File: src/rtl/safety_island_boot_ctrl.sv
`timescale 1ns/1ps
// safety_island_boot_ctrl
// AXI4-Lite subordinate that holds the safety island boot-control registers
// and drives the core-complex boot pins.
//   0x0 BOOTMODE[1:0]   RW
//   0x4 BOOT_ADDR[31:0] RW
//   0x8 FETCH_EN[0]     RW
//   0xC STATUS          RO  [31] sticky EOC (write 1 clears), [30:0] exit code
// Any address with bits above [3:2] set returns SLVERR, reads 0 and changes
// nothing.
// Ports:
//   clk_i, rst_ni                 clock, async active-low reset
//   aw_*/w_*/b_*                  AXI-Lite write channels
//   ar_*/r_*                      AXI-Lite read channels
//   bootmode_o, boot_addr_o,
//   fetch_en_o                    boot pins to the core complex
//   eoc_i, exit_code_i            EOC pulse and exit code from the core
module safety_island_boot_ctrl #(
  parameter int          AddrWidth   = 12,
  parameter logic [31:0] DefBootAddr = 32'h1C00_0080,
  parameter logic [1:0]  DefBootMode = 2'd0
) (
  input  logic                 clk_i,
  input  logic                 rst_ni,
  input  logic [AddrWidth-1:0] aw_addr_i,
  input  logic                 aw_valid_i,
  output logic                 aw_ready_o,
  input  logic [31:0]          w_data_i,
  input  logic [3:0]           w_strb_i,
  input  logic                 w_valid_i,
  output logic                 w_ready_o,
  output logic [1:0]           b_resp_o,
  output logic                 b_valid_o,
  input  logic                 b_ready_i,
  input  logic [AddrWidth-1:0] ar_addr_i,
  input  logic                 ar_valid_i,
  output logic                 ar_ready_o,
  output logic [31:0]          r_data_o,
  output logic [1:0]           r_resp_o,
  output logic                 r_valid_o,
  input  logic                 r_ready_i,
  output logic [1:0]           bootmode_o,
  output logic [31:0]          boot_addr_o,
  output logic                 fetch_en_o,
  input  logic                 eoc_i,
  input  logic [30:0]          exit_code_i
);

  localparam logic [1:0] RespOkay   = 2'b00;
  localparam logic [1:0] RespSlvErr = 2'b10;

  typedef enum logic [1:0] {W_IDLE, W_WAIT_W, W_WAIT_AW, W_RESP} wstate_e;
  typedef enum logic       {R_IDLE, R_RESP} rstate_e;

  wstate_e wstate_q, wstate_d;
  rstate_e rstate_q, rstate_d;

  // Holds all readies low until the first clock after reset release.
  logic init_q;

  logic [AddrWidth-1:0] aw_addr_q;
  logic [31:0]          w_data_q;
  logic [3:0]           w_strb_q;
  logic [1:0]           b_resp_q;
  logic [31:0]          r_data_q;
  logic [1:0]           r_resp_q;

  logic [1:0]  bootmode_q;
  logic [31:0] boot_addr_q;
  logic        fetch_en_q;
  logic        eoc_q;
  logic [30:0] exit_code_q;

  logic                 aw_hs, w_hs, ar_hs;
  logic                 lat_aw, lat_w, wr_en, wr_ok;
  logic [AddrWidth-1:0] wr_addr;
  logic [31:0]          wr_data;
  logic [3:0]           wr_strb;
  logic [1:0]           wr_idx;
  logic                 rd_ok;
  logic [31:0]          rd_data;

  function automatic logic addr_legal(input logic [AddrWidth-1:0] a);
    return a[AddrWidth-1:4] == '0;
  endfunction

  function automatic logic [31:0] merge(input logic [31:0] old,
                                        input logic [31:0] nw,
                                        input logic [3:0]  strb);
    logic [31:0] res;
    res = old;
    for (int i = 0; i < 4; i++)
      if (strb[i]) res[8*i +: 8] = nw[8*i +: 8];
    return res;
  endfunction

  assign aw_ready_o = init_q & ((wstate_q == W_IDLE) | (wstate_q == W_WAIT_AW));
  assign w_ready_o  = init_q & ((wstate_q == W_IDLE) | (wstate_q == W_WAIT_W));
  assign b_valid_o  = (wstate_q == W_RESP);
  assign b_resp_o   = b_resp_q;
  assign ar_ready_o = init_q & (rstate_q == R_IDLE);
  assign r_valid_o  = (rstate_q == R_RESP);
  assign r_data_o   = r_data_q;
  assign r_resp_o   = r_resp_q;

  assign aw_hs = aw_valid_i & aw_ready_o;
  assign w_hs  = w_valid_i & w_ready_o;
  assign ar_hs = ar_valid_i & ar_ready_o;

  // Write FSM: the commit beat takes whichever half is live this cycle and
  // the other half from its holding register.
  always_comb begin
    wstate_d = wstate_q;
    wr_en    = 1'b0;
    lat_aw   = 1'b0;
    lat_w    = 1'b0;
    wr_addr  = aw_addr_i;
    wr_data  = w_data_i;
    wr_strb  = w_strb_i;
    case (wstate_q)
      W_IDLE: begin
        if (aw_hs && w_hs) begin
          wr_en    = 1'b1;
          wstate_d = W_RESP;
        end else if (aw_hs) begin
          lat_aw   = 1'b1;
          wstate_d = W_WAIT_W;
        end else if (w_hs) begin
          lat_w    = 1'b1;
          wstate_d = W_WAIT_AW;
        end
      end
      W_WAIT_W: begin
        wr_addr = aw_addr_q;
        if (w_hs) begin
          wr_en    = 1'b1;
          wstate_d = W_RESP;
        end
      end
      W_WAIT_AW: begin
        wr_data = w_data_q;
        wr_strb = w_strb_q;
        if (aw_hs) begin
          wr_en    = 1'b1;
          wstate_d = W_RESP;
        end
      end
      W_RESP: if (b_ready_i) wstate_d = W_IDLE;
      default: wstate_d = W_IDLE;
    endcase
  end

  assign wr_ok  = wr_en & addr_legal(wr_addr);
  assign wr_idx = wr_addr[3:2];

  always_comb begin
    rstate_d = rstate_q;
    case (rstate_q)
      R_IDLE:  if (ar_hs) rstate_d = R_RESP;
      R_RESP:  if (r_ready_i) rstate_d = R_IDLE;
      default: rstate_d = R_IDLE;
    endcase
  end

  // Read mux sees register state before any same-edge write.
  assign rd_ok = addr_legal(ar_addr_i);
  always_comb begin
    rd_data = 32'h0;
    if (rd_ok) begin
      case (ar_addr_i[3:2])
        2'd0:    rd_data = {30'h0, bootmode_q};
        2'd1:    rd_data = boot_addr_q;
        2'd2:    rd_data = {31'h0, fetch_en_q};
        default: rd_data = {eoc_q, exit_code_q};
      endcase
    end
  end

  always_ff @(posedge clk_i or negedge rst_ni) begin
    if (!rst_ni) begin
      init_q    <= 1'b0;
      wstate_q  <= W_IDLE;
      rstate_q  <= R_IDLE;
      aw_addr_q <= '0;
      w_data_q  <= '0;
      w_strb_q  <= '0;
      b_resp_q  <= RespOkay;
      r_data_q  <= '0;
      r_resp_q  <= RespOkay;
    end else begin
      init_q   <= 1'b1;
      wstate_q <= wstate_d;
      rstate_q <= rstate_d;
      if (lat_aw) aw_addr_q <= aw_addr_i;
      if (lat_w) begin
        w_data_q <= w_data_i;
        w_strb_q <= w_strb_i;
      end
      if (wr_en) b_resp_q <= addr_legal(wr_addr) ? RespOkay : RespSlvErr;
      if (ar_hs) begin
        r_data_q <= rd_data;
        r_resp_q <= rd_ok ? RespOkay : RespSlvErr;
      end
    end
  end

  always_ff @(posedge clk_i or negedge rst_ni) begin
    if (!rst_ni) begin
      bootmode_q  <= DefBootMode;
      boot_addr_q <= DefBootAddr;
      fetch_en_q  <= 1'b0;
      eoc_q       <= 1'b0;
      exit_code_q <= '0;
    end else begin
      if (wr_ok && wr_idx == 2'd0 && wr_strb[0]) bootmode_q <= wr_data[1:0];
      if (wr_ok && wr_idx == 2'd1) boot_addr_q <= merge(boot_addr_q, wr_data, wr_strb);
      if (wr_ok && wr_idx == 2'd2 && wr_strb[0]) fetch_en_q <= wr_data[0];
      // A new EOC pulse beats a simultaneous W1C so no completion is lost.
      if (eoc_i) begin
        eoc_q       <= 1'b1;
        exit_code_q <= exit_code_i;
      end else if (wr_ok && wr_idx == 2'd3 && wr_strb[3] && wr_data[31]) begin
        eoc_q <= 1'b0;
      end
    end
  end

  assign bootmode_o  = bootmode_q;
  assign boot_addr_o = boot_addr_q;
  assign fetch_en_o  = fetch_en_q;

  logic unused_addr_lsb;
  assign unused_addr_lsb = ^{wr_addr[1:0], ar_addr_i[1:0]};

endmodule
File: config.mk
export PLATFORM = asap7
export DESIGN_NAME = safety_island_boot_ctrl
export DESIGN_NICKNAME = d
export VERILOG_FILES = /design/src/rtl/safety_island_boot_ctrl.sv
export SDC_FILE = /design/constraint.sdc
export NUM_CORES = 1
export LEC_CHECK = 0
export ABC_AREA = 1
export BUFFER_PORTS_ARGS = -buffer_cell BUFx2_ASAP7_75t_R
export CAP_MARGIN = 20
export CORE_ASPECT_RATIO = 1.5
export CORE_UTILIZATION = 38
export CORNER = BC
export CTS_CLUSTER_DIAMETER = 30
export CTS_CLUSTER_SIZE = 14
export DETAILED_ROUTE_END_ITERATION = 16
export SLEW_MARGIN = 15
export SYNTH_ARGS = -nofsm -noshare
export SYNTH_HDL_FRONTEND = slang
export SYNTH_SLANG_ARGS = --single-unit
export TNS_END_PERCENT = 100
File: constraint.sdc
# times in ps, capacitances in fF
create_clock -name clk_i -period 270 [get_ports clk_i]
set_clock_uncertainty 5 [all_clocks]
set_input_delay 40.5 -clock clk_i [delete_from_list [all_inputs] [get_ports clk_i]]
set_output_delay 40.5 -clock clk_i [all_outputs]
set_load 5 [all_outputs]
### Word-level counts from Yosys, hierarchy flattened

Index checks and enable logic that the tools add are counted.
W data, S select, Z words.

* register bits: 155

* bitwise operators: 10
* reduce and logical (&&, ||, !) cells: 20
* eq/ne operators: 12
* mux-type cells: 28

Operator list (number)
* $pmux W32 S3: 1
* $mux W32: 2
* $logic_not A8 Y1: 2
* $mux W2: 8
* $mux W1: 12
* $mux W12: 1
* $eq A2 B2 Y1 const B: 5
* $logic_and A1 B1 Y1: 9
* $pmux W2 S4: 1
* $reduce_and A2 Y1: 4
* $and A1 B1 Y1: 7
* $eq A2 B1 Y1 const B: 3
* $logic_not A2 Y1: 3
* $mux W4: 1
* $ne A2 B2 Y1 const B: 2
* $ne A4 B3 Y1 const B: 1
* $reduce_and A4 Y1: 1
* $pmux W1 S3: 1
* $ne A2 B1 Y1 const B: 1
* $or A1 B1 Y1: 2
* $pmux W1 S2: 1
* $reduce_bool A2 Y1: 1
* $not A1 Y1: 1

### Logic depth before layout (Yosys ltp)

Gate-level depths: netlist of run 1.

* depth in word-level cells: 13
* depth in mapped cells: 11
* gate-level depth less buffers: 10

### Worst setup path after synthesis of run 1

OpenSTA, ideal clock, no wires.

* path kind: register -> register
* from: register wstate_q[1]
* to: register boot_addr_q[24], in the netlist boot_addr_o[24]
* setup time: 14.9 ps
* arrival time: 207.2 ps
* stages on the path, launching flop included: 10
* path buffers: 1
* setup slack: 42.9 ps
* path through: DFFASRHQNx1 INVx2 NAND2x2 OAI21x1 NAND2x1 AOI21x1 NAND3x2 BUFx12f NOR3x2 NOR2x2

* longest elaborated chain between the ends: 10

RTL lines
* start: declaration: line 55 `wstate_e wstate_q, wstate_d;`
* start signal: assignment: line 192 `wstate_q <= wstate_d;`
* $eq A2 B2 Y1 (tied with other cells): line 97, 120
* $or A1 B1 Y1, on equally long branches: line 97, 98
* $and A1 B1 Y1, on equally long branches: line 97, 98
* $and A1 B1 Y1, on equally long branches: line 106, 107
* $logic_and A1 B1 Y1: line 122 `if (aw_hs && w_hs) begin`
* $mux W1: line 122
* $pmux W1 S3: line 120 `case (wstate_q)`
* $and A1 B1 Y1: line 153 `assign wr_ok = wr_en & addr_legal(wr_addr);`
* $logic_and A1 B1 Y1: line 216 `if (wr_ok && wr_idx == 2'd1) boot_addr_q <= merge(boot_addr_q, wr_data, wr_strb);`
* $reduce_and A2 Y1 (no line)
* end signal: assignment: line 210 `boot_addr_q <= DefBootAddr;`
* end signal: assignment: line 216
* end: declaration: line 69 `logic [31:0] boot_addr_q;`

Parallel ways exist; a longest one is shown, timed or not.
A chain may end at the register's enable or synchronous reset.

### Worst setup path after layout of run 1

* from: register wstate_q[0]
* to: register boot_addr_q[7], in the netlist boot_addr_o[7]

Same word-level chain as after synthesis.

==> results of run 1 <==
==> layout make-up <==
class                   count  area share [%]
clock buffers              19            3.66
flip-flops and latches    151            36.3
tie cells                 154            4.27
clock inverters            13            1.34
repair buffers            336            16.1
inverters                 126            3.57
well taps                 158            2.92
multi-input cells         460            31.8
==> routing by layer <==
metal / track usage [%] / vias up / share of wire, %
M1: - / 3297 / -
M2: 18.2 / 4472 / 39
M3: 16.0 / 381 / 49
M4: 2.60 / 99 / 7.9
M5: 2.89 / 0 / 4.3
M6: 0 / 0 / 0
M7: 0 / - / 0
==> how the worst max path moves through the flow <==
stage                             from  slack [ps]                          end  cells past startpoint
2_1_floorplan  wstate_q[1]$_DFFE_PN0P_          43  boot_addr_o[24]$_DFFE_PN0P_                      9
3_3_place_gp   wstate_q[0]$_DFFE_PN0P_          27  boot_addr_o[29]$_DFFE_PN0P_                      9
3_5_place_dp   wstate_q[0]$_DFFE_PN0P_          26  boot_addr_o[29]$_DFFE_PN0P_                     10
4_1_cts        wstate_q[0]$_DFFE_PN0P_          23   boot_addr_o[7]$_DFFE_PN1P_                      7
5_1_grt        wstate_q[0]$_DFFE_PN0P_          12   boot_addr_o[7]$_DFFE_PN1P_                      7
6_report       wstate_q[0]$_DFFE_PN0P_          21   boot_addr_o[7]$_DFFE_PN1P_                      7
==> worst max-delay path, delay by kind of cell, from the launching register on <==
kind / cells / cell delay [ps]
DFF: 1 / 67
AOI/OAI and AO/OA: 2 / 44
buffers and inverters: 2 / 67
and+or+nand+nor: 3 / 40
==> cells by family (layout without fill, tap and decap cells) <==
| family | count (synthesis) | count (layout) | share of synthesized area (%) |
|---|---|---|---|
| buf+inv | 175 | 494 | 8.69 |
| flops | 151 | 151 | 48.6 |
| simple gates | 232 | 232 | 21.6 |
| other cells | 2 | 154 | 0.0743 |
| compound gates | 228 | 228 | 21.0 |
==> state kept, by name (all words and copies together) (netlist names) <==
name and flops:
fetch_en_o 1, init_q 1, r_resp_o 1, b_resp_o 1, boot_addr_o 32, w_data_q 32, aw_addr_q 10, exit_code_q 31
r_valid_o 1, wstate_q 2, bootmode_o 2, eoc_q 1, w_strb_q 4, r_data_o 32
==> cell usage after synthesis <==
cell                     number
OA21x2_ASAP7_75t_R           45
NOR2x1_ASAP7_75t_R          110
AO221x1_ASAP7_75t_R           1
AOI211x1_ASAP7_75t_R          1
NOR3x1_ASAP7_75t_R           24
OR2x2_ASAP7_75t_R             1
NOR2x2_ASAP7_75t_R           10
INVx1_ASAP7_75t_R           122
AND3x1_ASAP7_75t_R            6
INVx4_ASAP7_75t_R             2
BUFx2_ASAP7_75t_R            34
INVx2_ASAP7_75t_R             2
BUFx5_ASAP7_75t_R             1
BUFx3_ASAP7_75t_R             6
BUFx6f_ASAP7_75t_R            4
AND4x1_ASAP7_75t_R            2
OAI21x1_ASAP7_75t_R          10
NOR3x2_ASAP7_75t_R           11
BUFx12f_ASAP7_75t_R           3
NAND2x2_ASAP7_75t_R           2
TIELOx1_ASAP7_75t_R           1
AOI21x1_ASAP7_75t_R          34
DFFASRHQNx1_ASAP7_75t_R     151
NAND3x1_ASAP7_75t_R           2
NAND2x1_ASAP7_75t_R          58
AO22x1_ASAP7_75t_R           61
AND2x2_ASAP7_75t_R            2
BUFx4_ASAP7_75t_R             1
AO21x1_ASAP7_75t_R           76
NAND3x2_ASAP7_75t_R           1
TIEHIx1_ASAP7_75t_R           1
OR4x1_ASAP7_75t_R             3
==> per-stage QoR <==
stage | cell area [um^2] | hold slack (ps) | setup WS, ps
final | 158 | 0.891 | 20.7
after global routing | 158 | 0.462 | 11.7
after CTS | 156 | 0.120 | 22.6
after detailed placement | 139 | 33.4 | 25.7
after global placement | 139 | 33.3 | 26.9
after floorplan | 124 | 9.71 | 42.9
==> report_power, final <==
part,total (mW),leakage [nW],internal [mW],switching [mW]
registers,1.03,16.9,0.888,0.140
logic,1.05,50.3,0.455,0.595
clock network,1.08,6.83,0.654,0.423
total,3.16,73.9,2.00,1.16
==> flow_summary_export.csv, run 1 <==
group,metric,value,unit
critical_path,timing.critical_path.required,307,ps
placed_design,gpl.final_weighted_congestion,0.540,
timing,clock_period_minus_worst_slack,249,ps
synthesis,post_synth_instance_area,118,um^2
die,placementRows,79,
synthesis,syn_avg_cell_area,0.149,um^2
clock_tree,max-clock-path-buffers,2,
global_routing,globalRoute.totalOverflow,0,
timing,timing.final.setup_violations,0,
final_layout,area_delta_synth_final,34.0,%
critical_path,r2r_cells,7,
synthesis,synth_seq_cells,151,
drt,route.detailed.wl_per_inst,1.76,um
clock_tree,tritoncts,"done",
drt,detailedRoute.firstPassIterationCount,4,
clock_tree,numCtsBuffers,17,
final_layout,multiInputGateArea,50.1,um^2
critical_path,setup.worst_path.class,"flip-flop to flip-flop",
clock_tree,post_cts.resized_instances,0,
clock_tree,cts-root-buf,"BUFx8_ASAP7_75t_R",
drt,m3_length,1210,um
outcome,run_status,"complete, no violations",
critical_path,timing.critical_path.to_type,"flip-flop",
placed_design,dpl_cells,1240,
drt,drt_iter0_drc,103,
synthesis,synthesis.yosys.warnings,1,
synthesis,synth.yosys.seq_area_share,48.6,%
die,floorplan.io_pins,175,
timing,finalCritPeriodShare,92.3,%
clock_tree,clock-sinks,151,
final_layout,fillerInstances,1577,
final_layout,post_route_cells_drive_above_1_share,35.3,%
synthesis,synth_top_cell_by_area,"DFFASRHQNx1_ASAP7_75t_R",
drt,drt.antenna.violating_nets,0,
clock_tree,post-cts-setup-buffer-count,0,
die,die_height,23.6,um
timing,tns,0,ps
die,floorplan.initialDensity,38.5,%
critical_path,cp_cell_sequence,"NAND2x2 -> BUFx6f -> NAND2x1 -> OA21x2 -> INVx1 -> AOI21x1 -> NOR2x2",
placed_design,dp_hpwl,1850,um
drt,totalWireLength,2490,um
critical_path,r2r-end,"boot_addr_o[7]$_DFFE_PN1P_",
synthesis,synthTopCellsByArea,"DFFASRHQNx1_ASAP7_75t_R (49%), NOR2x1_ASAP7_75t_R (8.2%), AO22x1_ASAP7_75t_R (6.8%), AO21x1_ASAP7_75t_R (5.7%), INVx1_ASAP7_75t_R (4.5%)",
run,maxCapViolations,0,
clock_tree,cts-htree-levels,4,
final_layout,leading_cell_type_in_the_layout_fill_and_taps_excluded,"BUFx2_ASAP7_75t_R",
synthesis,yosys.area.top_type_share,48.6,%
global_routing,vias_in_the_first_global_route,7899,
global_routing,grt_max_degree,45,
clock_tree,cts_hold_buf,126,
timing,unrepaired_setup_endpoints_after_global_routing,"no",
final_layout,layout.core_utilization,51.6,%
placed_design,numPortBuffers,168,
drt,total_number_of_vias,8249,
final_layout,antenna_cells_inserted,0,
global_routing,grt_first_pass_wirelength,3970,um
critical_path,critical_path.max_fanout,27,
critical_path,delay_of_the_slowest_cell_on_the_worst_path,67,ps
power,vdd_ir_drop_max,6.98,mV
drt,detail_route.vias_per_cell,5.82,
final_layout,stdcell_count,1417,
worst_hold_path,worst_hold_class,"input port to async pin",
synthesis,synthesis.instances,788,
die,placeableCoreArea,305,um^2
final_layout,numnets_final,1345,
clock_tree,cts.clk_slew.worst_paths,10,ps
final_layout,most-common-layout-cells,"BUFx2_ASAP7_75t_R (312), TIEHIx1_ASAP7_75t_R (152), DFFASRHQNx1_ASAP7_75t_R (151)",
timing,fmaxAchievable,4.01,GHz
critical_path,crit_path_start_kind,"flip-flop",
clock_tree,clk_latency,63,ps
die,dieArea,385,um^2
timing,worst_slew_pin_slew,128,ps
power,total_leakage_power,73.9,nW
power,powerDensity,20000,mW/mm^2
critical_path,cpMaxStageDelayCell,"DFFASRHQNx1_ASAP7_75t_R",
drt,drc,0,
critical_path,ff2ff_setup_slack,21,ps
timing,final_count_of_hold_timing_violations,0,
power,total_power,3.16,mW
global_routing,track_usage,8.05,%
synthesis,synthDistinctLibCells,32,
final_layout,seq_area,57.2,um^2
critical_path,worst-endpoint-arrival,286,ps
drt,detailroute.wirelength.m4,196,um
drt,wl_m2,977,um
timing,final_max_slew_viol_count,0,
timing,timing.slew.headroom,60.1,%
critical_path,rr_startpoint,"wstate_q[0]$_DFFE_PN0P_",
die,floorplan.die.width,16.4,um
Power figures use the tool's default switching activity.
==> run 2, diff against run 1 <==
Clock period 270 ps to 240 ps, I/O delays scaled along.
==> run 2 against run 1 <==
Against the previous run:
- design area grew 1.5%
- power grew 16%
- core utilization grew 0.76 points
- die area is the same
- fmax grew 8.5%
- global-route usage grew 0.19 points
- via count grew 1.4%
- critical endpoint is now boot_addr_o[28]$_DFFE_PN1P_
- largest cell class unchanged
==> flow_summary_export.csv, run 2 (synthesized netlist as in run 1, its figures left out) <==
group,metric,value,unit
final_layout,area_delta_synth_final,36.0,%
drt,detailedRoute.firstPassIterationCount,3,
critical_path,rr_startpoint,"wstate_q[0]$_DFFE_PN0P_",
clock_tree,cts-root-buf,"BUFx8_ASAP7_75t_R",
drt,totalWireLength,2510,um
timing,final_max_slew_viol_count,0,
outcome,run_status,"complete, no violations",
drt,drc,0,
die,placeableCoreArea,305,um^2
final_layout,antenna_cells_inserted,0,
die,dieArea,385,um^2
critical_path,setup.worst_path.class,"flip-flop to flip-flop",
drt,m3_length,1220,um
timing,final.hold.worst_slack,5.16,ps
timing,final_count_of_hold_timing_violations,0,
timing,fmaxAchievable,4.35,GHz
worst_hold_path,worst_hold_class,"input port to flip-flop",
critical_path,critical-path-top-cell-by-count,"INVx4_ASAP7_75t_R",
critical_path,ff2ff_setup_slack,10,ps
timing,finalCritPeriodShare,95.7,%
critical_path,timing.critical_path.to_type,"flip-flop",
drt,detailroute.wirelength.m4,176,um
critical_path,timing.critical_path.required,280,ps
final_layout,layout.core_utilization,52.4,%
clock_tree,cts-htree-levels,4,
clock_tree,clock-sinks,151,
worst_hold_path,hold_path_start,"exit_code_i[28]",
drt,drt_iter0_drc,127,
die,floorplan.die.width,16.4,um
critical_path,critical_path.max_fanout,13,
placed_design,gpl.final_weighted_congestion,0.551,
critical_path,crit_path_start_kind,"flip-flop",
critical_path,delay_of_the_slowest_cell_on_the_worst_path,53,ps
final_layout,most-common-layout-cells,"BUFx2_ASAP7_75t_R (329), TIEHIx1_ASAP7_75t_R (152), DFFASRHQNx1_ASAP7_75t_R (151)",
die,die_height,23.6,um
timing,worst_slew_pin_slew,88.3,ps
die,floorplan.initialDensity,38.5,%
drt,drt.antenna.violating_nets,0,
timing,timing.slew.headroom,72.4,%
placed_design,numPortBuffers,168,
global_routing,vias_in_the_first_global_route,8163,
final_layout,post_route_cells_drive_above_1_share,36.8,%
power,total_leakage_power,77.1,nW
die,floorplan.io_pins,175,
drt,wl_m2,1010,um
drt,detail_route.vias_per_cell,5.78,
drt,total_number_of_vias,8368,
drt,route.detailed.wl_per_inst,1.74,um
run,maxCapViolations,0,
die,placementRows,79,
placed_design,dp_hpwl,1860,um
timing,timing.final.setup_violations,0,
final_layout,numnets_final,1375,
global_routing,grt_max_degree,48,
critical_path,cp_cell_sequence,"INVx4 -> NAND2x2 -> INVx4 -> NOR2x1 -> NAND2x1 -> AOI21x1 -> NAND3x2 -> BUFx10 -> NOR3x2 -> NOR2x2",
global_routing,grt_first_pass_wirelength,4080,um
clock_tree,max-clock-path-buffers,2,
global_routing,globalRoute.totalOverflow,0,
power,vdd_ir_drop_max,7.84,mV
clock_tree,tritoncts,"done",
power,powerDensity,22800,mW/mm^2
clock_tree,numCtsBuffers,17,
power,total_power,3.65,mW
clock_tree,cts.clk_slew.worst_paths,11,ps
global_routing,track_usage,8.24,%
timing,clock_period_minus_worst_slack,230,ps
critical_path,critPathLaunch,"wstate_q[0]$_DFFE_PN0P_",
clock_tree,clk_latency,61,ps
critical_path,cpMaxStageDelayCell,"DFFASRHQNx1_ASAP7_75t_R",
final_layout,leading_cell_type_in_the_layout_fill_and_taps_excluded,"BUFx2_ASAP7_75t_R",
critical_path,worst-endpoint-arrival,270,ps
## run 2: timing repair
action	CTS	global route
endpoints found under the setup margin	0	29
setup buffers	0	2
resized for setup	0	1
hold endpoints to repair	98	1
hold buffers	161	1
## run 2: area by class of cell
type                       count  area, um^2
timing repair buffer         366        28.2
clock buffer                  24        6.82
tap                          158        4.61
inverter                     126        5.63
multi-input combinational    460        50.1
clock inverter                 8       0.671
fill                        1640         145
sequential                   151        57.2
tie                          154        6.74
## run 2: worst paths after layout
check,end,depth (start not counted)
worst max-delay path,boot_addr_o[28]$_DFFE_PN1P_,10
worst min-delay path,exit_code_q[28]$_DFFE_PN0P_,4
worst max register to register,boot_addr_o[28]$_DFFE_PN1P_,10
worst min register to register,eoc_q$_DFFE_PN0P_,1
max in group asynchronous,boot_addr_o[7]$_DFFE_PN1P_,4
min in group asynchronous,boot_addr_o[23]$_DFFE_PN0P_,4
## run 2: critical path, delay by kind of cell, from the launching register on
family / cells / cell delay [ps]
AOI/OAI and AO/OA: 1 / 19
DFF: 1 / 53
and+or+nand+nor: 6 / 77
buffers and inverters: 3 / 49
## run 2: metal layers
| metal | vias up | track usage (%) | share of wire [%] |
|---|---|---|---|
| M1 | 3356 | - | - |
| M2 | 4573 | 18.8 | 40 |
| M3 | 345 | 16.3 | 49 |
| M4 | 94 | 2.50 | 7.0 |
| M5 | 0 | 3.04 | 4.1 |
| M6 | 0 | 0 | 0 |
| M7 | - | 0 | 0 |
## run 2: power breakdown
group	internal, mW	switching (mW)	leakage, nW
Combinational	0.543	0.692	52.9
Clock	0.830	0.441	7.31
Sequential	1.00	0.146	16.9
## run 2: stage by stage
step	cells	setup slack [ps]	cell area [um^2]	TNS, ps
floorplan	940	12.9	124	0
global placement	1251	7.25	140	0
detailed placement	1251	5.38	140	0
CTS	1444	4.19	160	0
global route	1447	-1.43	160	-2.34
finish	1447	10.3	160	0
==> run 3, diff against run 2 <==
Settings changed: CELL_PAD_IN_SITES_DETAIL_PLACEMENT set to 0, CELL_PAD_IN_SITES_GLOBAL_PLACEMENT set to 2, CORE_ASPECT_RATIO 1.5 to 1.2, PLACE_DENSITY_LB_ADDON set to 0.1, REMOVE_ABC_BUFFERS set to 1.
==> run 3 against run 2 <==
Against the previous run:
- design area shrank 0.97%
- sequential share of layout area grew 0.35 points
- first-iteration DRC count grew 30%
- via count grew 3.9%
- sequential power is essentially flat
- final cell count grew 0.28%
- sequential cell count is the same
- power shrank 10%
- hold slack lost 2.4 ps
- clock power shrank 29%
- critical path depth shrank 1
- critical path type unchanged
- largest power group is now combinational cells
==> flow_summary_export.csv, run 3 (synthesized netlist as in run 1, its figures left out) <==
group,metric,value,unit
outcome,run_status,"complete, no violations",
clock_tree,tritoncts,"done",
drt,totalWireLength,2710,um
clock_tree,numCtsBuffers,17,
power,power_switching_share,37.8,%
critical_path,critPathLaunch,"wstate_q[1]$_DFFE_PN0P_",
final_layout,post_route_cells_drive_above_1_share,37.7,%
power,pwr-share-comb,37.8,%
global_routing,globalRoute.totalOverflow,0,
timing,final_count_of_hold_timing_violations,0,
global_routing,grt_max_degree,34,
final_layout,leading_cell_type_in_the_layout_fill_and_taps_excluded,"BUFx2_ASAP7_75t_R",
run,maxCapViolations,0,
worst_hold_path,hold_path_start,"exit_code_i[2]",
timing,final.setup.worst_slack,6.02,ps
timing,unrepaired_setup_endpoints_after_global_routing,"yes",
die,dieArea,384,um^2
timing,fmaxAchievable,4.27,GHz
clock_tree,cts-htree-levels,4,
critical_path,timing.critical_path.to_type,"flip-flop",
die,die_height,21.3,um
die,placementRows,71,
placed_design,post-place-ws,7.45,ps
drt,total_number_of_vias,8691,
final_layout,stdcell_count,1451,
timing,finalCritPeriodShare,97.5,%
die,floorplan.die.width,18.1,um
worst_hold_path,worst_hold_class,"input port to flip-flop",
clock_tree,clk_latency,64,ps
final_layout,area_delta_synth_final,34.6,%
placed_design,gpl.final_weighted_congestion,0.543,
drt,detail_route.vias_per_cell,5.99,
timing,final_max_slew_viol_count,0,
power,vdd_ir_drop_max,6.51,mV
critical_path,rr_startpoint,"wstate_q[1]$_DFFE_PN0P_",
clock_tree,clock-sinks,151,
power,total_leakage_power,74.9,nW
final_layout,layout.core_utilization,51.7,%
timing,worst_slew_pin_slew,128,ps
power,powerDensity,20700,mW/mm^2
placed_design,dp_hpwl,1920,um
critical_path,worst-endpoint-arrival,276,ps
die,floorplan.initialDensity,38.4,%
global_routing,grt_first_pass_wirelength,4260,um
power,p_sw,1.24,mW
power,p_int,2.05,mW
placed_design,numPortBuffers,168,
drt,drc,0,
final_layout,most-common-layout-cells,"BUFx2_ASAP7_75t_R (345), TIEHIx1_ASAP7_75t_R (152), DFFASRHQNx1_ASAP7_75t_R (151)",
global_routing,track_usage,8.77,%
timing,timing.final.setup_violations,0,
die,placeableCoreArea,306,um^2
drt,drt.antenna.violating_nets,0,
clock_tree,cts-root-buf,"BUFx4_ASAP7_75t_R",
clock_tree,max-clock-path-buffers,2,
drt,drt_iter0_drc,165,
timing,clock_period_minus_worst_slack,234,ps
critical_path,timing.critical_path.required,282,ps
clock_tree,cts.clk_slew.worst_paths,14,ps
critical_path,setup.worst_path.class,"flip-flop to flip-flop",
final_layout,numnets_final,1395,
timing,timing.slew.headroom,60.1,%
final_layout,antenna_cells_inserted,0,
drt,route.detailed.wl_per_inst,1.86,um
critical_path,crit_path_start_kind,"flip-flop",
critical_path,critical_path.max_fanout,9,
final_layout,fillerInstances,1718,
global_routing,vias_in_the_first_global_route,8318,
placed_design,dpl_cells,1241,
power,power.share.clock,27.3,%
power,pwr-share-seq,35.0,%
die,floorplan.io_pins,175,
drt,detailedRoute.firstPassIterationCount,3,
run 3: final timing paths:
check                                               to  slack, ps  depth (start not counted)
setup / recovery           boot_addr_o[31]$_DFFE_PN0P_          6                          9
hold / removal              exit_code_q[2]$_DFFE_PN0P_          3                          4
setup reg to reg           boot_addr_o[31]$_DFFE_PN0P_          6                          9
hold reg to reg                      eoc_q$_DFFE_PN0P_         34                          1
max in group asynchronous     aw_addr_q[6]$_DFFE_PN0P_        154                          4
min in group asynchronous      w_data_q[2]$_DFFE_PN0P_          8                          3
run 3: final cells by class:
cell class | count | area (um^2) | share of cell area [%]
Clock buffer | 22 | 4.16 | 2.62
Clock inverter | 10 | 0.831 | 0.525
Inverter | 126 | 5.63 | 3.55
Multi-Input combinational cell | 460 | 50.1 | 31.6
Sequential cell | 151 | 57.2 | 36.1
Tap cell | 142 | 4.14 | 2.61
Tie cell | 154 | 6.74 | 4.25
Timing Repair Buffer | 386 | 29.6 | 18.7
run 3: power by group through the flow:
| stage | Combinational, mW | Clock [mW] | Sequential (mW) |
|---|---|---|---|
| 2_1_floorplan | 0.945 | 0 | 1.16 |
| 3_3_place_gp | 1.17 | 0 | 1.17 |
| 3_5_place_dp | 1.18 | 0 | 1.17 |
| 4_1_cts | 1.24 | 0.911 | 1.15 |
| 5_1_grt | 1.30 | 0.939 | 1.16 |
| 6_report | 1.24 | 0.897 | 1.15 |
run 3: worst max-delay path, cell delays in order (launching register included):
cell and delay, ps:
DFFASRHQNx1_ASAP7_75t_R 56, BUFx3_ASAP7_75t_R 23, NAND2x1_ASAP7_75t_R 13, OAI21x1_ASAP7_75t_R 9, NAND2x1_ASAP7_75t_R 13, AOI21x1_ASAP7_75t_R 19
NAND3x2_ASAP7_75t_R 21, BUFx3_ASAP7_75t_R 32, NOR3x1_ASAP7_75t_R 14, NOR2x1_ASAP7_75t_R 9
run 3: timing repair:
action                                  in CTS  in global routing
resized for setup                            0                  1
endpoints found under the setup margin       0                 32
setup buffers                                0                  2
hold buffers                               168                  8
hold endpoints to repair                   131                  8
run 3: metrics by stage:
step           area, um^2  total power [mW]  setup TNS [ps]  hold WS, ps
2_1_floorplan         120              2.11           -5945         5.21
3_3_place_gp          140              2.34               0         33.3
3_5_place_dp          140              2.34               0         33.3
4_1_cts               158              3.30               0       0.0840
5_1_grt               158              3.40           -52.8       0.0209
6_report              158              3.29               0         2.78
run 3: routing by layer:
layer	vias to the layer above	wire length (um)	track usage [%]
M1	3394	-	-
M2	4821	1070	19.5
M3	385	1350	18.1
M4	91	208	2.93
M5	0	73	2.26
M6	0	0	0
M7	-	0	0
